<file path="config.mk">
export PLATFORM = asap7
export DESIGN_NAME = button_pulse_conditioner
export DESIGN_NICKNAME = d
export VERILOG_FILES = /design/src/rtl/calc_pkg.sv /design/src/rtl/sync_ff_chain.sv /design/src/rtl/button_pulse_conditioner.sv
export SDC_FILE = /design/constraint.sdc
export NUM_CORES = 1
export LEC_CHECK = 0
export BUFFER_PORTS_ARGS = -buffer_cell BUFx3_ASAP7_75t_R
export CAP_MARGIN = 0
export CORE_MARGIN = 1.2
export CORE_UTILIZATION = 53
export CORNER = TC
export DETAILED_ROUTE_END_ITERATION = 12
export GPL_TIMING_DRIVEN = 0
export PLACE_DENSITY = 0.75
export SYNTH_ARGS = -nofsm -noshare
export SYNTH_HDL_FRONTEND = slang
export SYNTH_SLANG_ARGS = --single-unit
</file>
<file path="constraint.sdc">
# times in ps, capacitances in fF
create_clock -name clk -period 305 [get_ports clk]
set_input_delay 61 -clock clk [delete_from_list [all_inputs] [get_ports clk]]
set_output_delay 61 -clock clk [all_outputs]
set_load 2 [all_outputs]
</file>
<file path="src/rtl/calc_pkg.sv">
// Shared types and constants for the RPN calculator control path.
// Holds the enter-button debouncer state encoding and the calculator status encoding.
package calc_pkg;

  typedef enum logic [1:0] {
    IDLE_LOW   = 2'b00,
    CHECK_HIGH = 2'b01,
    HELD_HIGH  = 2'b10,
    CHECK_LOW  = 2'b11
  } debounceState_t;

  typedef enum logic [1:0] {
    CALC_WAIT_A  = 2'b00,
    CALC_WAIT_B  = 2'b01,
    CALC_WAIT_OP = 2'b10,
    CALC_SHOW    = 2'b11
  } calcState_t;

  localparam int DEFAULT_SYNC_STAGES   = 2;
  localparam int DEFAULT_STABLE_CYCLES = 500000;

  function automatic logic isBusyState(input debounceState_t s);
    return (s == CHECK_HIGH) || (s == CHECK_LOW);
  endfunction

  function automatic logic isLevelState(input debounceState_t s);
    return (s == HELD_HIGH) || (s == CHECK_LOW);
  endfunction

endpackage

</file>
<file path="src/rtl/sync_ff_chain.sv">
// Multi-flop synchroniser for a single asynchronous switch input.
// STAGES must be at least 2; q is the output of the last stage.
module sync_ff_chain #(
  parameter int STAGES = 2
) (
  input  logic clk,
  input  logic reset,
  input  logic d,
  output logic q
);

  logic [STAGES-1:0] chain_r;

  // Shift the raw input through the chain; reset clears every stage.
  always_ff @(posedge clk or negedge reset) begin
    if (!reset) begin
      chain_r <= {STAGES{1'b0}};
    end else begin
      chain_r <= {chain_r[STAGES-2:0], d};
    end
  end

  assign q = chain_r[STAGES-1];

endmodule

</file>
<file path="src/rtl/button_pulse_conditioner.sv">
// Synchronises and debounces the enter push-button, producing a one-cycle press
// pulse for the calculator FSM plus a release pulse, clean level and busy flag.
module button_pulse_conditioner
  import calc_pkg::*;
#(
  parameter int SYNC_STAGES   = DEFAULT_SYNC_STAGES,
  parameter int STABLE_CYCLES = DEFAULT_STABLE_CYCLES
) (
  input  logic clk,
  input  logic reset,
  input  logic in_RawButton,
  output logic DataDebouncedOut,
  output logic out_ReleasePulse,
  output logic out_Level,
  output logic out_Busy
);

  localparam int CNT_W = $clog2(STABLE_CYCLES);
  localparam logic [CNT_W-1:0] CNT_ZERO = {CNT_W{1'b0}};
  localparam logic [CNT_W-1:0] CNT_ONE  = CNT_W'(1);
  localparam logic [CNT_W-1:0] CNT_LAST = CNT_W'(STABLE_CYCLES - 1);

  logic           syncQ_s;
  debounceState_t state_r, nextState_s, prevState_r;
  logic [CNT_W-1:0] cnt_r, nextCnt_s;

  sync_ff_chain #(.STAGES(SYNC_STAGES)) u_sync (
    .clk   (clk),
    .reset (reset),
    .d     (in_RawButton),
    .q     (syncQ_s)
  );

  // State and stability counter registers.
  always_ff @(posedge clk or negedge reset) begin
    if (!reset) begin
      state_r <= IDLE_LOW;
      cnt_r   <= CNT_ZERO;
    end else begin
      state_r <= nextState_s;
      cnt_r   <= nextCnt_s;
    end
  end

  // Any disagreement during a CHECK state falls back to the old stable state.
  always_comb begin
    nextState_s = state_r;
    nextCnt_s   = cnt_r;
    case (state_r)
      IDLE_LOW: begin
        if (syncQ_s) begin
          nextState_s = CHECK_HIGH;
          nextCnt_s   = CNT_ZERO;
        end else begin
          nextState_s = IDLE_LOW;
          nextCnt_s   = CNT_ZERO;
        end
      end
      CHECK_HIGH: begin
        if (!syncQ_s) begin
          nextState_s = IDLE_LOW;
          nextCnt_s   = CNT_ZERO;
        end else if (cnt_r == CNT_LAST) begin
          nextState_s = HELD_HIGH;
          nextCnt_s   = CNT_ZERO;
        end else begin
          nextCnt_s   = cnt_r + CNT_ONE;
        end
      end
      HELD_HIGH: begin
        if (!syncQ_s) begin
          nextState_s = CHECK_LOW;
          nextCnt_s   = CNT_ZERO;
        end else begin
          nextState_s = HELD_HIGH;
          nextCnt_s   = CNT_ZERO;
        end
      end
      CHECK_LOW: begin
        if (syncQ_s) begin
          nextState_s = HELD_HIGH;
          nextCnt_s   = CNT_ZERO;
        end else if (cnt_r == CNT_LAST) begin
          nextState_s = IDLE_LOW;
          nextCnt_s   = CNT_ZERO;
        end else begin
          nextCnt_s   = cnt_r + CNT_ONE;
        end
      end
      default: begin
        nextState_s = IDLE_LOW;
        nextCnt_s   = CNT_ZERO;
      end
    endcase
  end

  // Registered outputs; pulses fire the cycle after the accepting transition.
  always_ff @(posedge clk or negedge reset) begin
    if (!reset) begin
      prevState_r      <= IDLE_LOW;
      DataDebouncedOut <= 1'b0;
      out_ReleasePulse <= 1'b0;
      out_Level        <= 1'b0;
      out_Busy         <= 1'b0;
    end else begin
      prevState_r      <= state_r;
      DataDebouncedOut <= (state_r == HELD_HIGH) && (prevState_r == CHECK_HIGH);
      out_ReleasePulse <= (state_r == IDLE_LOW) && (prevState_r == CHECK_LOW);
      out_Level        <= isLevelState(state_r);
      out_Busy         <= isBusyState(state_r);
    end
  end

endmodule

</file>
== Yosys cells after proc, flatten, opt, wreduce, memory -nomap -nowiden ==
Index checks and enable logic that the tools add are counted.

* Add/subtract/negate cells: 1
* $mul: 0
* Div/mod/pow operators: 0
* Order comparisons: 0
* Equality and inequality tests: 8
* Shifts and indexed selects: 0
* Multiplexer cells: 11
* Bitwise gates (word level): 0
* Reduce and logical (&&, ||, !) cells: 7

{| class="wikitable"
|+ Operators with widths
! kind !! count
|-
| 2-to-1 mux 19 bit || 3
|-
| one-hot mux 19 bit (3 select lines) || 1
|-
| adder 19 x 1 -> 19 bit, second input constant || 1
|-
| equality test 19 bit, second input constant || 1
|-
| 2-to-1 mux 2 bit || 4
|-
| one-hot mux 2 bit (4 select lines) || 1
|-
| equality test 2 bit, second input constant || 3
|-
| equality test 2 x 1 -> 1 bit, second input constant || 2
|-
| != test 3 x 2 -> 1 bit, second input constant || 1
|-
| != test 3 bit, second input constant || 1
|-
| logical AND 1 bit || 2
|-
| zero test 2 bit || 1
|-
| logical OR 1 bit || 2
|-
| 2-to-1 mux 1 bit || 2
|-
| AND reduction 2 bit || 1
|-
| OR reduction 2 bit || 1
|}

* Register bits after elaboration: 29
* Bits in latches: 0
* Memory bits (writable): 0
* ROM bits: 0
* Memories: 0

== Longest topological paths before layout ==
* Depth after elaboration: 4
* Mapped depth: 7

== Modules after synthesis ==
A second synthesis with hierarchy kept.

* Cell total of the unflattened synthesis: 112
* Area, all modules: 18.735 µm²

{| class="wikitable"
|+ Modules (own cells, without submodules)
! module !! instances !! cells each !! area each (µm²) !! sequential area each (µm²)
|-
| button_pulse_conditioner || 1 || 107 || 17.788 || 9.477
|-
| sync_ff_chain || 1 || 5 || 0.948 || 0.758
|}

== Worst setup path before layout ==
OpenSTA, ideal clock, no wires.

* Path kind: register -> register
* From: register cnt_r[1]
* To: register cnt_r[16]
* Arrival: 313.6 ps
* Path slack: -27.1 ps
* Stages on the path, launching flop included: 7
* Buffers on the path: 1
* Period minus slack after synthesis: 332.1 ps
* Path through: DFFASRHQNx1 -> OR5x1 -> BUFx3 -> OR5x1 -> OR4x1 -> XOR2x2 -> AND2x4

* Cells in the longest elaborated chain, start to end: 4
* Elaborated cells on any way between the ends: 6
* Those cells by class: add/sub: 1; eq/ne: 1; mux: 4

{| class="wikitable"
|+ RTL lines
! item !! RTL line !! source
|-
| start: declaration || button_pulse_conditioner.sv:25 || <nowiki>logic [CNT_W-1:0] cnt_r, nextCnt_s;</nowiki>
|-
| start signal: assignment || button_pulse_conditioner.sv:41 || <nowiki>cnt_r <= nextCnt_s;</nowiki>
|-
| adder 19 x 1 -> 19 bit / equality test 19 bit (equally long branches) || -- ||
|-
| 2-to-1 mux 19 bit (*) || button_pulse_conditioner.sv:63, button_pulse_conditioner.sv:83 ||
|-
| 2-to-1 mux 19 bit, on equally long branches || button_pulse_conditioner.sv:60, button_pulse_conditioner.sv:80 ||
|-
| one-hot mux 19 bit (3 select lines) (*) || button_pulse_conditioner.sv:49 || <nowiki>case (state_r)</nowiki>
|-
| via nextCnt_s[16] || button_pulse_conditioner.sv:25 ||
|}

The timed path passes the listed nets; every way through them passes the cells marked *.
A chain may end at the register's enable or synchronous reset.

== Worst setup path in the final report ==
* From: register cnt_r[4]
* To: register cnt_r[16]

The elaborated chain is that of the path after synthesis.

==> summary.txt <==
Status
  • Outcome: finished with violations
  • Failing checks: setup timing

Logic synthesis
  • Most frequent cells after synthesis: DFFASRHQNx1 (27), INVx1 (13), AND3x1 (11), NAND2x1 (11), OR3x1 (7)
  • Ys Warns: 1
  • Synth top area cells: DFFASRHQNx1 (57%), AND3x1 (5.4%), NAND2x1 (5.4%)
  • Most frequent cell after synthesis: DFFASRHQNx1
  • Cells after synthesis: 109
  • Most used DFF post-synth: DFFASRHQNx1
  • Yosys top cell by area: DFFASRHQNx1
  • Post-synth top area share: 0.572
  • Cell Area, Synth: 17.9 um2
  • Ys async rst share: 1.00
  • Syn avg cell area: 0.164 um2
  • Seq cells post-synth: 27
  • Post-synthesis cell type count: 22
  • Sequential area share after synthesis: 0.572

Timing
  • Final Setup Violations: 1
  • Final worst clock skew: 5.96 ps
  • Final WS setup: -5.58 ps
  • Period utilization: 1.02
  • Final min period: 311 ps
  • Final slew viol count: 0
  • Final hold slack: 6.68 ps
  • Unrepaired setup endpoints after global routing: true
  • Slew margin rel.: 0.752
  • Fmax achieved: 3220 MHz
  • Fin. Hold Viols: 0
  • Setup TNS: -5.58 ps
  • Worst Tran Pin Value: 79.4 ps

Flow run
  • Maxcap violations: 0

Route
  • Post-route DRC violation count: 0
  • Iteration-0 DRC Markers: 20
  • Remaining antenna violation count: 0
  • Vias per std cell: 5.62
  • Via Count: 1124
  • DRT Pass-1 Iters: 2
  • WL final: 261 um
  • DR WL/cell: 1.31 um

Floorplan
  • Die span in y: 8.21 um
  • Die footprint: 67.4 um2
  • Starting Density: 0.579
  • Num ports: 7
  • Site row count: 20
  • Total core area: 30.9 um2
  • Die width: 8.21 um

Power and ir drop
  • P_sw: 38.6 uW
  • Max VDD drop: 0.00361 V
  • Leakage power figure: 0.0162 uW
  • Pwr/cell area: 5650 nW/um2
  • Clk pwr share: 0.427
  • Sequential fraction of design power: 0.487
  • Switching Share: 0.304
  • Int Power: 88.5 uW
  • Combinational Power Share: 0.086

Placement
  • DP Worst Slack: -41.9 ps
  • Gp weighted congestion: 0.484
  • IO Port Bufs: 6
  • Detail Placement HPWL: 172 um

CTS
  • CTS max path bufs: 2
  • CTS Root Cell: BUFx2
  • CTS tree: done
  • CTS Sinks: 27
  • CTS H-tree depth: 1
  • Worst-skew pair later-pin latency: 51 ps
  • Clock-pin transition on the worst setup and hold timing paths: 45 ps
  • PostCTS Resize Cnt: 0
  • Num CTS Buffers: 3

Finish
  • Nets: 164
  • Area grow syn2layout: 25.7%
  • Share of cells above drive strength 1: 0.288
  • Diode count: 0
  • Fill count: 160

Setup path
  • CP max stage delay: 69 ps
  • Most frequent CP cell: OR5x1
  • Crit path max-delay cell type: DFFASRHQNx1
  • CP Class: flip-flop to flip-flop
  • Crit path DAT: 351 ps
  • Startpoint types: flip-flop
  • WP data required: 345 ps
  • Crit-path cells: OR5x1 -> OR5x1 -> OR4x1 -> XOR2x2 -> AND2x4
  • CP max FO: 5
  • R2r worst-path depth: 5
  • Crit. End Element: flip-flop

Global routing
  • Total track usage: 0.0508
  • Pin count of the biggest net entering global routing: 28
  • Grt ovf: 0
  • First-pass GRT wire length: 449 um
  • Vias in the first global route: 1038

Worst hold path
  • Worst hold path type: input port to async pin
-- layout by cell type, fill, tap and decap left out --
| master | instances |
|---|---|
| TIEHIx1 | 27 |
| NAND2x1 | 11 |
| BUFx6f | 1 |
| AND4x1 | 2 |
| OR2x2 | 4 |
| BUFx10 | 1 |
| DFFASRHQNx1 | 27 |
| OR3x1 | 7 |
| OR5x1 | 2 |
| AOI21x1 | 2 |
| OAI21x1 | 4 |
| AND2x4 | 1 |
| OA211x2 | 1 |
| BUFx2 | 4 |
| AND3x1 | 11 |
| AND2x2 | 5 |
| NOR2x1 | 1 |
| XOR2x2 | 3 |
| AND3x2 | 2 |
| NOR3x1 | 1 |
| XNOR2x2 | 2 |
| NOR3x2 | 1 |
| BUFx3 | 21 |
| INVx1 | 13 |
| OR4x1 | 6 |
-- worst paths after layout --
| kind | startpoint | to | slack [ps] |
|---|---|---|---|
| hold reg to reg | u_sync.chain_r[0] | u_sync.chain_r[1] | 46 |
| hold / removal | reset | out_ReleasePulse | 7 |
| max in group asynchronous | reset | cnt_r[5] | 269 |
| min in group clk | in_RawButton | u_sync.chain_r[0] | 16 |
| setup reg to reg | cnt_r[4] | cnt_r[16] | -6 |
| setup / recovery | cnt_r[4] | cnt_r[16] | -6 |
-- kinds of logic after synthesis --
family          after synthesis  synth area share
simple gates                 54             0.294
flops                        27             0.572
buf+inv                      15            0.0415
compound gates                7            0.0456
xor+xnor                      5            0.0448
other cells                   1           0.00244
-- state kept, by name, summed over array words and instances (netlist names) --
| register | count |
|---|---|
| cnt_r | 19 |
| out_ReleasePulse | 1 |
| state_r | 2 |
| out_Level | 1 |
| DataDebouncedOut | 1 |
| u_sync.chain_r | 2 |
| prevState_r | 1 |
-- worst max-delay path: cells and delay by family, from the launching register on --
kind,cells,cell delay (ps)
and+or+nand+nor,4,192
DFF,1,69
xor gates and xnor gates,1,39
-- power by group through the flow --
| stage | Clock [uW] | Sequential [uW] | Combinational [uW] |
|---|---|---|---|
| 4_1_cts | 55.3 | 62.0 | 10.7 |
| 3_5_place_dp | 0 | 64.8 | 8.97 |
| 3_3_place_gp | 0 | 64.7 | 8.88 |
| 2_1_floorplan | 0 | 64.6 | 5.84 |
| 6_report | 54.3 | 62.0 | 10.9 |
| 5_1_grt | 57.0 | 62.0 | 11.6 |
-- per-stage QoR --
stage / total power, uW / utilization / std cells / cell area [um2]
global placement: 73.6 / 0.671 / 181 / 20.7
global route: 131 / 0.728 / 200 / 22.5
finish: 127 / 0.728 / 200 / 22.5
detailed placement: 73.7 / 0.671 / 181 / 20.7
CTS: 128 / 0.728 / 200 / 22.5
floorplan: 70.5 / - / 135 / 19.0
-- cell type report --
type | count | area [um2] | share of cell area
tap | 40 | 1.17 | 0.0518
buffer | 1 | 0.0875 | 0.00389
timing repair buffer | 22 | 1.97 | 0.0874
tie | 27 | 1.18 | 0.0525
clock buffer | 4 | 0.423 | 0.0188
sequential | 27 | 10.2 | 0.455
multi-input combinational | 66 | 6.88 | 0.306
inverter | 13 | 0.569 | 0.0253
-- layer usage --
| metal | global-route usage | vias up | wire, um |
|---|---|---|---|
| M7 | 0 | - | 0 |
| M6 | 0 | 0 | 0 |
| M5 | 0.0145 | 0 | 4 |
| M4 | 0.0128 | 6 | 18 |
| M3 | 0.107 | 52 | 139 |
| M2 | 0.114 | 630 | 98 |
| M1 | - | 436 | - |
-- timing repair --
action / in CTS / in global routing
hold endpoints to repair: 1 / 0
setup endpoints to repair: 11 / 12
pin swaps: 7 / 8
setup buffers: 14 / 1
hold buffers: 1 / 0
cloned: 0 / 0
Power figures use the tool's default switching activity.
